==> config.mk <==
export PLATFORM = ihp-sg13g2
export DESIGN_NAME = ram_bist_ctrl_flat
export DESIGN_NICKNAME = d
export VERILOG_FILES = /design/src/rtl/ram_bist_pkg.sv /design/src/rtl/ram_bist_if.sv /design/src/rtl/ram_bist_pattern.sv /design/src/rtl/ram_bist_ctrl.sv /design/src/flat_wrapper.sv
export SDC_FILE = /design/constraint.sdc
export NUM_CORES = 1
export LEC_CHECK = 0
export ABC_AREA = 1
export BUFFER_PORTS_ARGS = -buffer_cell sg13g2_buf_2
export CAP_MARGIN = 20
export CORE_MARGIN = 25
export CORE_UTILIZATION = 40
export DETAILED_ROUTE_END_ITERATION = 10
export SYNTH_ARGS = -nofsm -noshare
export SYNTH_HDL_FRONTEND = slang
export SYNTH_HIERARCHICAL = 1
export SYNTH_SLANG_ARGS = --single-unit
==> constraint.sdc <==
create_clock -name clk -period 2.1 [get_ports clk]
set_input_delay 0.315 -clock clk [delete_from_list [all_inputs] [get_ports clk]]
set_output_delay 0.315 -clock clk [all_outputs]
set_load 0.005 [all_outputs]
==> src/rtl/ram_bist_pkg.sv <==
// rtl/ram_bist_pkg.sv - shared types and constants for the RAM BIST controller
package ram_bist_pkg;

  typedef enum logic [2:0] {
    IDLE  = 3'd0,
    WRITE = 3'd1,
    READ  = 3'd2,
    DRAIN = 3'd3,
    DONE  = 3'd4
  } state_e;

  typedef enum logic [1:0] {
    PAT_ZERO = 2'b00,
    PAT_ONES = 2'b01,
    PAT_CHK  = 2'b10,
    PAT_ADDR = 2'b11
  } pat_e;

  localparam logic [7:0] CHK_EVEN = 8'hAA;
  localparam logic [7:0] CHK_ODD  = 8'h55;

endpackage

==> src/rtl/ram_bist_if.sv <==
// rtl/ram_bist_if.sv - single-port RAM access bus between BIST initiator and RAM
interface ram_bist_if #(
  parameter int ADDR_W = 5,
  parameter int DATA_W = 8
);
  logic [ADDR_W-1:0] ram_addr;
  logic [DATA_W-1:0] ram_data;
  logic              ram_wren;
  logic [DATA_W-1:0] ram_q;

  modport master (output ram_addr, ram_data, ram_wren, input ram_q);
  modport slave  (input ram_addr, ram_data, ram_wren, output ram_q);
endinterface

==> src/rtl/ram_bist_pattern.sv <==
// rtl/ram_bist_pattern.sv - combinational test pattern generator: (pattern, address) -> data
module ram_bist_pattern
  import ram_bist_pkg::*;
#(
  parameter int ADDR_W = 5,
  parameter int DATA_W = 8
) (
  input  pat_e              sel_i,
  input  logic [ADDR_W-1:0] addr_i,
  output logic [DATA_W-1:0] data_o
);

  always_comb begin
    data_o = '0;
    case (sel_i)
      PAT_ZERO: data_o = '0;
      PAT_ONES: data_o = '1;
      PAT_CHK:  data_o = addr_i[0] ? DATA_W'(CHK_ODD) : DATA_W'(CHK_EVEN);
      PAT_ADDR: data_o = DATA_W'(addr_i);
      default:  data_o = '0;
    endcase
  end

endmodule

==> src/rtl/ram_bist_ctrl.sv <==
// rtl/ram_bist_ctrl.sv - write/read-back BIST sweep over a single-port synchronous RAM
module ram_bist_ctrl
  import ram_bist_pkg::*;
#(
  parameter int ADDR_W = 5,
  parameter int DATA_W = 8,
  parameter int RD_LAT = 1
) (
  input  logic              clk,
  input  logic              rst,
  input  logic              start_i,
  input  logic [1:0]        pattern_sel_i,
  ram_bist_if.master        ram,
  output logic              busy_o,
  output logic              done_o,
  output logic              pass_o,
  output logic [ADDR_W-1:0] err_addr_o,
  output logic [ADDR_W:0]   err_count_o
);

  localparam int CNT_W = ADDR_W + 1;
  localparam logic [ADDR_W-1:0] ADDR_MAX = '1;

  state_e            state_q, state_d;
  pat_e              sel_q, sel_d;
  logic [ADDR_W-1:0] addr_q, addr_d;
  logic [DATA_W-1:0] data_q, data_d;
  logic              wren_q, wren_d;
  logic [1:0]        drain_q, drain_d;
  logic [CNT_W-1:0]  err_count_q, err_count_d;
  logic [ADDR_W-1:0] err_addr_q, err_addr_d;
  logic              pass_q, pass_d;
  logic [RD_LAT-1:0] pipe_vld_q;
  logic [ADDR_W-1:0] pipe_addr_q [RD_LAT];
  logic [DATA_W-1:0] cmp_data;

  ram_bist_pattern #(.ADDR_W(ADDR_W), .DATA_W(DATA_W)) u_wr_pat (
    .sel_i (sel_d),
    .addr_i(addr_d),
    .data_o(data_d)
  );

  ram_bist_pattern #(.ADDR_W(ADDR_W), .DATA_W(DATA_W)) u_cmp_pat (
    .sel_i (sel_q),
    .addr_i(pipe_addr_q[RD_LAT-1]),
    .data_o(cmp_data)
  );

  always_ff @(posedge clk) begin
    if (rst) begin
      state_q     <= IDLE;
      sel_q       <= PAT_ZERO;
      addr_q      <= '0;
      data_q      <= '0;
      wren_q      <= 1'b0;
      drain_q     <= '0;
      err_count_q <= '0;
      err_addr_q  <= '0;
      pass_q      <= 1'b0;
      pipe_vld_q  <= '0;
      for (int i = 0; i < RD_LAT; i++) pipe_addr_q[i] <= '0;
    end else begin
      state_q     <= state_d;
      sel_q       <= sel_d;
      addr_q      <= addr_d;
      data_q      <= data_d;
      wren_q      <= wren_d;
      drain_q     <= drain_d;
      err_count_q <= err_count_d;
      err_addr_q  <= err_addr_d;
      pass_q      <= pass_d;
      // Tag each read address so its data is checked exactly RD_LAT cycles later.
      pipe_vld_q[0]  <= (state_q == READ);
      pipe_addr_q[0] <= addr_q;
      for (int i = 1; i < RD_LAT; i++) begin
        pipe_vld_q[i]  <= pipe_vld_q[i-1];
        pipe_addr_q[i] <= pipe_addr_q[i-1];
      end
    end
  end

  always_comb begin
    state_d     = state_q;
    sel_d       = sel_q;
    addr_d      = addr_q;
    wren_d      = 1'b0;
    drain_d     = drain_q;
    err_count_d = err_count_q;
    err_addr_d  = err_addr_q;
    pass_d      = pass_q;

    if (pipe_vld_q[RD_LAT-1] && (ram.ram_q != cmp_data)) begin
      err_count_d = err_count_q + CNT_W'(1);
      if (err_count_q == '0) err_addr_d = pipe_addr_q[RD_LAT-1];
    end

    case (state_q)
      IDLE, DONE: begin
        if (start_i) begin
          state_d     = WRITE;
          sel_d       = pat_e'(pattern_sel_i);
          addr_d      = '0;
          wren_d      = 1'b1;
          err_count_d = '0;
          err_addr_d  = '0;
          pass_d      = 1'b0;
        end
      end
      WRITE: begin
        wren_d = 1'b1;
        if (addr_q == ADDR_MAX) begin
          state_d = READ;
          addr_d  = '0;
          wren_d  = 1'b0;
        end else begin
          addr_d = addr_q + ADDR_W'(1);
        end
      end
      READ: begin
        if (addr_q == ADDR_MAX) begin
          state_d = DRAIN;
          drain_d = '0;
        end else begin
          addr_d = addr_q + ADDR_W'(1);
        end
      end
      DRAIN: begin
        if (drain_q == 2'(RD_LAT - 1)) begin
          state_d = DONE;
          pass_d  = (err_count_d == '0);
        end else begin
          drain_d = drain_q + 2'd1;
        end
      end
      default: state_d = IDLE;
    endcase
  end

  assign ram.ram_addr = addr_q;
  assign ram.ram_data = data_q;
  assign ram.ram_wren = wren_q;

  assign busy_o      = (state_q == WRITE) || (state_q == READ) || (state_q == DRAIN);
  assign done_o      = (state_q == DONE);
  assign pass_o      = pass_q;
  assign err_addr_o  = err_addr_q;
  assign err_count_o = err_count_q;

endmodule

==> src/flat_wrapper.sv <==
// flat-port wrapper written by rule: the top's interface ports become plain ports
module ram_bist_ctrl_flat import ram_bist_pkg::*;
#(
  parameter int ADDR_W = 5,
  parameter int DATA_W = 8,
  parameter int RD_LAT = 1
)
  (clk, rst, start_i, pattern_sel_i, busy_o, done_o, pass_o, err_addr_o, err_count_o, ram_ram_addr, ram_ram_data, ram_ram_wren, ram_ram_q);
  ram_bist_if #(.ADDR_W(ADDR_W), .DATA_W(DATA_W)) ram_i ();
  input  logic clk;
  input  logic rst;
  input  logic start_i;
  input  logic [1:0] pattern_sel_i;
  output logic busy_o;
  output logic done_o;
  output logic pass_o;
  output logic [ADDR_W-1:0] err_addr_o;
  output logic [ADDR_W:0] err_count_o;
  output wire logic [$bits(ram_i.ram_addr)-1:0] ram_ram_addr;
  output wire logic [$bits(ram_i.ram_data)-1:0] ram_ram_data;
  output wire logic [$bits(ram_i.ram_wren)-1:0] ram_ram_wren;
  input wire logic [$bits(ram_i.ram_q)-1:0] ram_ram_q;
  assign ram_ram_addr = ram_i.ram_addr;
  assign ram_ram_data = ram_i.ram_data;
  assign ram_ram_wren = ram_i.ram_wren;
  assign ram_i.ram_q = ram_ram_q;
  ram_bist_ctrl #(.ADDR_W(ADDR_W), .DATA_W(DATA_W), .RD_LAT(RD_LAT)) u_core (.clk(clk), .rst(rst), .start_i(start_i), .pattern_sel_i(pattern_sel_i), .ram(ram_i), .busy_o(busy_o), .done_o(done_o), .pass_o(pass_o), .err_addr_o(err_addr_o), .err_count_o(err_count_o));
endmodule
# == After elaboration in Yosys (flattened, before gate mapping) ==
# Memories as Yosys holds them, arrays and structs flattened.
# Cells that the tools add are included.
# totals
regBits,34
mem_bits_rw,5
inputBits,13
output_inout_bits,28
elab_cells,83
n_memories,1
# classes
addsub,3
n_eq_ne,17
n_mux,36
n_reduce_logical,16
# memory_table
name,depth,word_bits,read_ports,rd_clocked_by_memory_dff,write_ports,line_no,text
u_core.pipe_addr_q,1,5,1,0,1,ram_bist_ctrl.sv:34,logic [ADDR_W-1:0] pipe_addr_q [RD_LAT];
# op_table
op,n
one-hot mux 8 bit (4 select lines),2
two-way mux 5 bit,8
two-way mux 6 bit,3
two-way mux 8 bit,2
one-hot mux 5 bit (3 select lines),1
zero test 6 bit,2
two-way mux 3 bit,4
one-hot mux 3 bit (4 select lines),1
"equality test 2 bit, second input constant",4
two-way mux 1 bit,8
two-way mux 2 bit,4
inequality test 8 bit,1
"adder 6 x 1 -> 6 bit, second input constant",1
"equality test 3 x 2 -> 1 bit, second input constant",2
zero test 2 bit,3
"inequality test 2 x 1 -> 1 bit, second input constant",3
AND reduction 3 bit,2
"adder 5 x 1 -> 5 bit, second input constant",1
"equality test 5 bit, second input constant",1
OR reduction 5 bit,1
"equality test 2 x 1 -> 1 bit, second input constant",2
"inequality test 2 bit, second input constant",2
one-hot mux 1 bit (2 select lines),2
one-hot mux 2 bit (2 select lines),1
other kinds (9),11

# == Logic depth before layout (Yosys ltp) ==
# Gate-level depths: netlist of run 1.
# logic_depth
word_depth,8
depth_mapped,17
ltp_nobuf,17

# == Hierarchy ==
# Netlist of run 1, hierarchy kept.
# by_module_without_submodules
mod,instances,cells_per_inst,area_each_um2,seq_area_each_um2
ram_bist_ctrl,1,222,3418.3,1910.6
ram_bist_pattern,2,20,157.9,0.0

# == Least setup slack after synthesis of run 1 ==
# OpenSTA, ideal clock, no wires.
# synth_timing
path_kind,reg-to-reg
start,register u_core.sel_q[1]
end,register u_core.pass_q (netlist: u_core/pass_o)
setup_ps,123
arrival_time_ps,1202
required_time_ps,1977
slack_ps,775
stages_incl_launch_ff,14
path_buffers,1
period_less_slack_ps,1325
path_cell_list,dfrbpq_1 > a21oi_1 > nor2_1 > buf_1 > xnor2_1 > nand2_1 > nor2_1 > nand2_2 > nand3_1 > nor3_1 > nand3_1 > nand2_1 > nand3_1 > a21oi_1
# synth_via
elab_chain_len,8
elab_cells_between_ends,11
cone_classes,eq/ne (4); mux (4); reduce/logical (3)
# synth_rtl
item,line_no,text
from (decl),ram_bist_ctrl.sv:25,"pat_e sel_q, sel_d;"
from (signal assigned),ram_bist_ctrl.sv:64,sel_q <= sel_d;
"equality test 2 bit, or another cell as far along",ram_bist_pattern.sv:15,case (sel_i)
one-hot mux 8 bit (4 select lines) (*),ram_bist_pattern.sv:15,
via u_core.cmp_data[5],ram_bist_ctrl.sv:35,logic [DATA_W-1:0] cmp_data;
inequality test 8 bit (*),ram_bist_ctrl.sv:92,if (pipe_vld_q[RD_LAT-1] && (ram.ram_q != cmp_data)) begin
logical AND 1 bit (*),ram_bist_ctrl.sv:92,
two-way mux 6 bit (*),ram_bist_ctrl.sv:92,
zero test 6 bit (*),ram_bist_ctrl.sv:130,pass_d = (err_count_d == '0);
two-way mux 1 bit (*),ram_bist_ctrl.sv:128,if (drain_q == 2'(RD_LAT - 1)) begin
one-hot mux 1 bit (2 select lines) (*),ram_bist_ctrl.sv:97,case (state_q)
to (signal assigned),ram_bist_ctrl.sv:71,pass_q <= pass_d;
to (decl),ram_bist_ctrl.sv:32,"logic pass_q, pass_d;"
# The timed path passes the listed nets; every way through them passes the cells marked *. The select of a mux whose other input is x is not followed.
# A chain may end at the register's enable or synchronous reset.

# == Worst setup path in the final report of run 1 ==
# Ends and elaborated chain as after synthesis.

==> impl_metrics.tcl, run 1 <==
set metrics [dict create \
    outcome "completed" \
    fin_ws_ps 578 \
    regToRegEndpoint "u_core/pass_o" \
    grt-ovfl-total 0 \
    dp.final_hpwl_um 5380 \
    dieArea_um2 21500 \
    ys_warn_count 6 \
    holdPathEnd "u_core/ram.ram_wren" \
    grt_setup_unrepaired "no" \
    nWellTaps 0 \
    netlist_top_cells_count "inv_1, dfrbpq_1, nor2_1" \
    vias 1710 \
    r2r.worst_path.cells 13 \
    synth_simple_gate_area_share_pct 26.5 \
    drive_gt1_share_pct 20.9 \
    initial_core_util_pct 41.2 \
    regToRegSetupSlack_ps 580 \
    end_kind "flip-flop" \
    first_global_vias 1777 \
    diodes 0 \
    setup_tns_ps 0 \
    area_growth_pct 20.4 \
    cts.sinks 39 \
    ios 41 \
    hold_depth 2 \
    antenna_left 0 \
    final_nets 363 \
    grt_first_pass_wirelength_um 10400 \
    synth_area_leaders "dfrbpq_1, nor2_1, inv_1" \
    maxCapViolCount 0 \
    cts_max_level 3 \
    coreArea_um2 9070 \
    layout_min_cycle_time_ps 1520 \
    drt_iter0_drc 101 \
    syn_area_um2 3730 \
    ys_types 25 \
    grt_usage_pct 4.37 \
    p_leak_nw 299 \
    hold_viol 0 \
    r2r-start "u_core/sel_q[1]" \
    finalCritPeriodShare_pct 72.5 \
    fmax_ghz 0.657 \
    setup_violations 0 \
    clock-root-buffer "buf_4" \
    hold_buffers 0 \
    dieWidth_um 147 \
    synth_seq_cells 39 \
    synth_comb_area_leader "simple AND/OR/NAND/NOR gates" \
    first_pass_iters 4 \
    crit_type "reg2reg" \
    drv_fanout 0 \
    grt_max_degree 9 \
    yosysSeqAreaShare_pct 51.2 \
    crit_fanout 5 \
    port_buffers 40 \
    rows 25 \
    fill_cells 566 \
    routed_wirelength_um 6580 \
    slew_viol_final 0 \
    worst_pin_slew_ps 264 \
    finClkSkew_ps 2.80 \
    crit_arrival_ps 1630 \
    clkTransAtPathRegs_ps 40 \
    antenna_found_initial 0 \
    post_cts_resized 0 \
    startpoint_type "flip-flop" \
    vias_per_cell 4.90 \
    synth.avg_cell_area_um2 14.3 \
    wire_per_inst_um 18.9 \
    cts_buffers 9 \
    slew_headroom_pct 89.5 \
    synth_most_common_cell "inv_1" \
    synth_compound_area_share_pct 9.04 \
    clk_latency_ps 230 \
    muxShareOfSynthArea_pct 0 \
    min_from "rst" \
    cts_buffer_depth 2 \
    syn_inst 262 \
    synth_flop_cell "dfrbpq_1" \
    postCtsSetupBuffers 0 \
    required_ps 2200 \
    drcViolationCount 0 \
    synth-xor-area-share_pct 3.89 \
    die_h_um 147 \
    tritoncts "built" \
    gp_congestion 0.516 \
    hold_class "in2reg" \
    place_worst_setup_slack_ps 561 \
    ir_drop_mv 3.21 \
    synth_top_area_share_pct 51.2 \
    synth_area_leader_cell "dfrbpq_1" \
    p_per_area_nw_per_um2 482 \
]
-- how the worst max path moves through the flow --
stage,start,endpoint,slack [ps],cells after the start
4_1_cts,u_core/sel_q[1],u_core/pass_o,540,13
6_report,u_core/sel_q[1],u_core/pass_o,580,13
5_1_grt,u_core/sel_q[1],u_core/pass_o,360,12
2_1_floorplan,u_core/sel_q[1],u_core/pass_o,780,13
3_3_place_gp,u_core/sel_q[1],u_core/pass_o,600,13
3_5_place_dp,u_core/sel_q[1],u_core/pass_o,560,13
-- registers in the layout (all words and copies together), names as in the netlist --
register             count
u_core/drain_q           2
u_core/err_addr_o        5
u_core/err_count_o       6
u_core/pass_o            1
u_core/pipe_addr_q       5
u_core/pipe_vld_q        1
u_core/ram.ram_addr      5
u_core/ram.ram_data      8
u_core/ram.ram_wren      1
u_core/sel_q             2
u_core/state_q           3
-- worst max-delay path: stages, from the launching register on --
cell	delay, ps
dfrbpq_1	230
a21oi_1	140
nor2_1	140
xnor2_1	120
nand2_1	70
nor2_1	100
nand2_2	110
nand3_1	80
nand2_1	60
nand2_1	50
nand3_1	90
nor2b_1	60
nand3_1	80
a21oi_1	80
-- per-layer routing --
metal,vias up,wire length [um],share of wire (%),global-route usage [%]
Metal1,969,-,-,-
Metal2,729,3670,56,11.4
Metal3,10,2850,43,6.63
Metal4,2,55,0.84,0
Metal5,-,4,0.061,0
-- through the flow --
step                utilization [%]  instance area (um2)  cells  hold WS (ps)  power (mW)
floorplan                         -                 4010    300           265        1.67
global placement               48.0                 4360    339           272        1.85
detailed placement             48.0                 4360    339           281        1.86
CTS                            49.5                 4490    349           237        2.19
global route                   49.5                 4490    349           238        2.30
finish                         49.5                 4490    349           247        2.17
-- cell type report --
cell class	count	area (um2)	share of cell area, %
Multi-Input combinational cell	164	1470	32.8
Clock buffer	9	131	2.91
Inverter	53	299	6.66
Tie cell	39	283	6.30
Clock inverter	1	5.44	0.121
Sequential cell	39	1910	42.5
Timing Repair Buffer	44	392	8.72
-- power breakdown --
group	total [mW]	switching, mW	internal [mW]
combinational	0.607	0.353	0.254
clock	0.323	0.164	0.158
sequential	1.24	0.0468	1.19
total	2.17	0.564	1.60
-- cells in the final DEF (no fill, tap or decap), drive strengths merged --
cell	count
inv	54
buf	53
nand2	42
nor2	40
dfrbpq	39
tiehi	39
a21oi	21
o21ai	13
nor3	12
nor2b	11
xnor2	10
nand3	7
nand2b	2
a22oi	1
and2	1
nand4	1
a21o	1
nor4	1
and3	1
-- cells by family after synthesis --
kind of cell,Yosys count
AND/OR/NAND/NOR,118
buffers and inverters,58
AO/OA/AOI/OAI,36
other,1
flip-flops,39
XOR/XNOR,10
No activity file was read; power rests on OpenSTA's default activity.
==> inputs of run 2 (changes only) <==
Clock period 2.1 ns to 1.3 ns, I/O delays scaled along.
==> impl_metrics.tcl, run 2 (synthesis results as in run 1) <==
set metrics [dict create \
    final_area_um2 5050 \
    area_growth_pct 35.2 \
    ios 41 \
    p_per_area_nw_per_um2 769 \
    slew_viol_final 0 \
    drt_iter0_drc 117 \
    initial_core_util_pct 41.2 \
    hold_viol 0 \
    cp_top_family "simple AND/OR/NAND/NOR gates" \
    clk_latency_ps 230 \
    clock-root-buffer "buf_4" \
    crit_arrival_ps 1500 \
    required_ps 1400 \
    final_nets 404 \
    setup_tns_ps -224 \
    cp_common_cell "nand2_2" \
    ir_drop_mv 8.22 \
    antenna_left 0 \
    layout_min_cycle_time_ps 1400 \
    grt_first_pass_wirelength_um 10600 \
    finalCritPeriodShare_pct 108 \
    p_total_mw 3.88 \
    cts.sinks 39 \
    most-common-layout-cells "buf_2, inv_1, buf_1" \
    maxCapViolCount 0 \
    antenna_found_initial 0 \
    startpoint_type "flip-flop" \
    tritoncts "built" \
    diodes 0 \
    grt-ovfl-total 0 \
    fin_ws_ps -97.9 \
    dp.final_hpwl_um 5340 \
    drive_gt1_share_pct 34.6 \
    outcome "finished, violations left" \
    hold_class "in2reg" \
    max_stage_delay_ps 230 \
    first_global_vias 1864 \
    cts_buffers 9 \
    vias_per_cell 4.81 \
    grt_setup_unrepaired "yes" \
    cts_max_level 3 \
    worst_pin_slew_ps 204 \
    cp_num_buf_inv 2 \
    grt_max_degree 9 \
    rows 25 \
    largest_reg_flops 8 \
    slowest_stage "dfrbpq_2" \
    fmax_ghz 0.715 \
    setup_violations 6 \
    instances_no_fill 390 \
    crit_chain "nand2_2, inv_4, nand2_2, nand2_2, xnor2_1, nand2_1, nor2_2, nand2_2, nand3_1, buf_1, nor2_2, nand3_1, nand2_1, nand2_2, nand3_1, a21oi_1" \
    port_buffers 40 \
    end_kind "flip-flop" \
    finClkSkew_ps 6.27 \
    first_pass_iters 4 \
    placed_cell_area_um2 4550 \
    dieArea_um2 21500 \
    grt_usage_pct 4.40 \
    drv_fanout 0 \
    final_util_pct 55.7 \
    drcViolationCount 0 \
    die_h_um 147 \
    final_common_cell "buf_2" \
    vias 1874 \
    crit_fanout 5 \
    wire_per_inst_um 18.2 \
    dieWidth_um 147 \
    nWellTaps 0 \
    routed_wirelength_um 7110 \
    crit_type "reg2reg" \
    cts_buffer_depth 2 \
    clkTransAtPathRegs_ps 40 \
    hold_buffers 0 \
    dp_cells 364 \
    coreArea_um2 9070 \
    p_leak_nw 273 \
    slew_headroom_pct 91.9 \
    violations "negative setup slack" \
    gp_congestion 0.522 \
]
==> run 2: worst paths after layout <==
| path | start | end | slack (ps) | depth (start not counted) |
|---|---|---|---|---|
| worst max-delay path | u_core/sel_q[1] | u_core/pass_o | -100 | 16 |
| worst min-delay path | rst | u_core/drain_q[1] | 130 | 2 |
| worst max register to register | u_core/sel_q[1] | u_core/pass_o | -100 | 16 |
| worst min register to register | u_core/err_addr_o[0] | u_core/err_addr_o[0] | 290 | 2 |
==> run 2: stage by stage <==
step	hold slack (ps)	worst slack, ps
5_1_grt	116	-280
2_1_floorplan	265	0.498
4_1_cts	132	-97.8
3_3_place_gp	279	-59.8
6_report	134	-97.9
3_5_place_dp	279	-130
==> run 2: repair_timing <==
| item | CTS | global route |
|---|---|---|
| pin swaps | 5 | 29 |
| endpoints found under the setup margin | 12 | 21 |
| setup buffers | 5 | 15 |
| resized for setup | 9 | 53 |
==> run 2: area by class of cell <==
cell class              instances  area (um2)
fillers                       525        4020
flip-flops and latches         39        1920
multi-input cells             164        1670
repair buffers                 85         713
inverters                      53         328
tie cells                      39         283
clock buffers                   9         131
clock inverters                 1        5.44
==> run 2: routing by layer <==
metal   up-vias  track usage [%]  share of wire, %  wire [um]
Metal3       32             6.60                41       2900
Metal4        0                0               3.0        213
Metal1     1052                -                 -          -
Metal5        -                0                 0          0
Metal2      790             11.6                56       4000
==> run 2: power breakdown <==
| group | internal (mW) | total, mW | switching [mW] |
|---|---|---|---|
| clock | 0.256 | 0.530 | 0.273 |
| sequential | 1.93 | 2.01 | 0.0826 |
| combinational | 0.625 | 1.34 | 0.716 |
==> run 2: worst reg2reg max path, stage by stage, from the launching register on <==
cell	delay [ps]
dfrbpq_2	230
nand2_2	90
inv_4	60
nand2_2	50
nand2_2	40
xnor2_1	80
nand2_1	70
nor2_2	70
nand2_2	90
nand3_1	90
buf_1	90
nor2_2	30
nand3_1	40
nand2_1	60
nand2_2	40
nand3_1	70
a21oi_1	80
==> inputs of run 3 (changes only) <==
Settings changed: PLACE_DENSITY set to 0.62, SYNTH_HIERARCHICAL 1 to not set.
==> impl_metrics.tcl, run 3 <==
set metrics [dict create \
    grt_max_degree 9 \
    drt_iter0_drc 105 \
    slew_viol_final 0 \
    synth_flop_cell "dfrbpq_1" \
    cts_buffer_depth 2 \
    dp_cells 363 \
    instances_no_fill 377 \
    die_h_um 145 \
    maxCapViolCount 0 \
    holdWs_ps 175 \
    p_per_area_nw_per_um2 684 \
    dp.final_hpwl_um 5680 \
    port_buffers 40 \
    coreArea_um2 8530 \
    grt_first_pass_wirelength_um 11100 \
    fill_cells 532 \
    layout_min_cycle_time_ps 1440 \
    drive_gt1_share_pct 26.8 \
    r2r.worst_path.cells 16 \
    wl_metal3_um 2780 \
    final-seq-area_um2 1870 \
    gp_congestion 0.486 \
    wire_per_inst_um 18.4 \
    area_growth_pct 33.5 \
    vias 1750 \
    largest_reg_flops 7 \
    rows 24 \
    dieWidth_um 145 \
    crit_fanout 8 \
    routed_wirelength_um 6920 \
    ys_warn_count 1 \
    startpoint_type "flip-flop" \
    hold_depth 2 \
    antenna_found_initial 0 \
    grt-ovfl-total 0 \
    first_global_vias 1767 \
    vias_per_cell 4.64 \
    crit_arrival_ps 1550 \
    synth_area_leader_cell "dfrbpq_1" \
    multi_input_comb_area_um2 1540 \
    p_leak_nw 247 \
    outcome "finished, violations left" \
    ios 41 \
    final_common_cell "buf_1" \
    setup_violations 8 \
    worst_pin_slew_ps 214 \
    dieArea_um2 20900 \
    required_ps 1410 \
    fmax_ghz 0.694 \
    drv_fanout 0 \
    nWellTaps 0 \
    clock-root-buffer "buf_4" \
    cts_max_level 3 \
    tritoncts "built" \
    netlist_top_cells_count "dfrbpq_1, inv_1, nor2_1" \
    hold_class "in2reg" \
    crit_type "reg2reg" \
    synth_top_area_share_pct 51.9 \
    first_pass_iters 4 \
    ys_types 27 \
    ir_drop_mv 4.74 \
    yosysSeqAreaShare_pct 51.9 \
    finalCritPeriodShare_pct 111 \
    finClkSkew_ps 5.60 \
    most-common-layout-cells "buf_1, buf_2, tiehi" \
    grt_setup_unrepaired "yes" \
    setup_tns_ps -584 \
    place_worst_setup_slack_ps -158 \
    syn_inst 245 \
    drcViolationCount 0 \
    clk_latency_ps 230 \
    cts_buffers 9 \
    slew_headroom_pct 91.5 \
    diodes 0 \
    clkTransAtPathRegs_ps 40 \
    synth.avg_cell_area_um2 14.6 \
    final_nets 390 \
    wl_metal4_um 152 \
    cts.sinks 38 \
    hold_viol 0 \
    initial_core_util_pct 42.0 \
    violations "negative setup slack" \
    fin_ws_ps -140 \
    synth_seq_cells 38 \
    syn_area_um2 3590 \
    grt_usage_pct 4.75 \
    synth_area_leaders "dfrbpq_1, nor2_1, nand2_1" \
    end_kind "flip-flop" \
    hold_buffers 0 \
    antenna_left 0 \
    wl_metal2_um 3990 \
]
[run 3: timing repair]
action	CTS	global route
resized for setup	11	13
pin swaps	4	10
setup endpoints to repair	11	20
setup buffers	1	2
[run 3: cells by family after synthesis]
group	share of synthesized area, %
AO/OA/AOI/OAI	10.6
flip-flops	51.9
AND/OR/NAND/NOR	28.4
buffers and inverters	6.88
XOR/XNOR	2.02
other	0.202
[run 3: per-layer routing]
metal	GRT usage (%)	up-vias	share of wire, %
Metal5	0	-	0
Metal4	0	0	2.2
Metal3	6.92	18	40
Metal1	-	1036	-
Metal2	12.8	696	58
[run 3: power by group]
part           internal [mW]  switching [mW]  total [mW]
clock                  0.258           0.264       0.522
combinational          0.369           0.483       0.852
sequential              1.83          0.0671        1.90
[run 3: worst paths after layout]
check	start	endpoint	slack (ps)
min	rst	u_core.ram.ram_data[5]	170
max	u_core.sel_q[1]	u_core.pass_o	-140
max reg2reg	u_core.sel_q[1]	u_core.pass_o	-140
min reg2reg	u_core.ram.ram_addr[2]	u_core.pipe_addr_q[0][2]	290
[run 3: cell type report]
cell class,instances,area share [%]
clock buffers,9,2.73
clock inverters,2,0.227
inverters,40,4.89
multi-input cells,163,32.3
flip-flops and latches,38,39.0
tie cells,38,5.76
repair buffers,87,15.1
[run 3: critical path, cell delays in order, from the launching register on]
cell and delay, ps:
dfrbpq_2 250, inv_4 40, nand2_2 30, nand2_2 80, nand2_2 50, nand3_1 80
nand2_2 50, nor2_2 40, nand2_2 40, nand4_1 90, buf_2 120, nor2b_2 70
nand2_2 70, nor2_2 60, xnor2_1 100, nand2_1 90, a21oi_2 60
[run 3: per-stage QoR]
step	power, mW	cell area (um2)	util, %
after floorplan	2.33	3860	-
after global placement	2.70	4540	53.2
after detailed placement	2.71	4540	53.2
after CTS	3.27	4730	55.5
after global routing	3.47	4790	56.1
final	3.27	4790	56.1
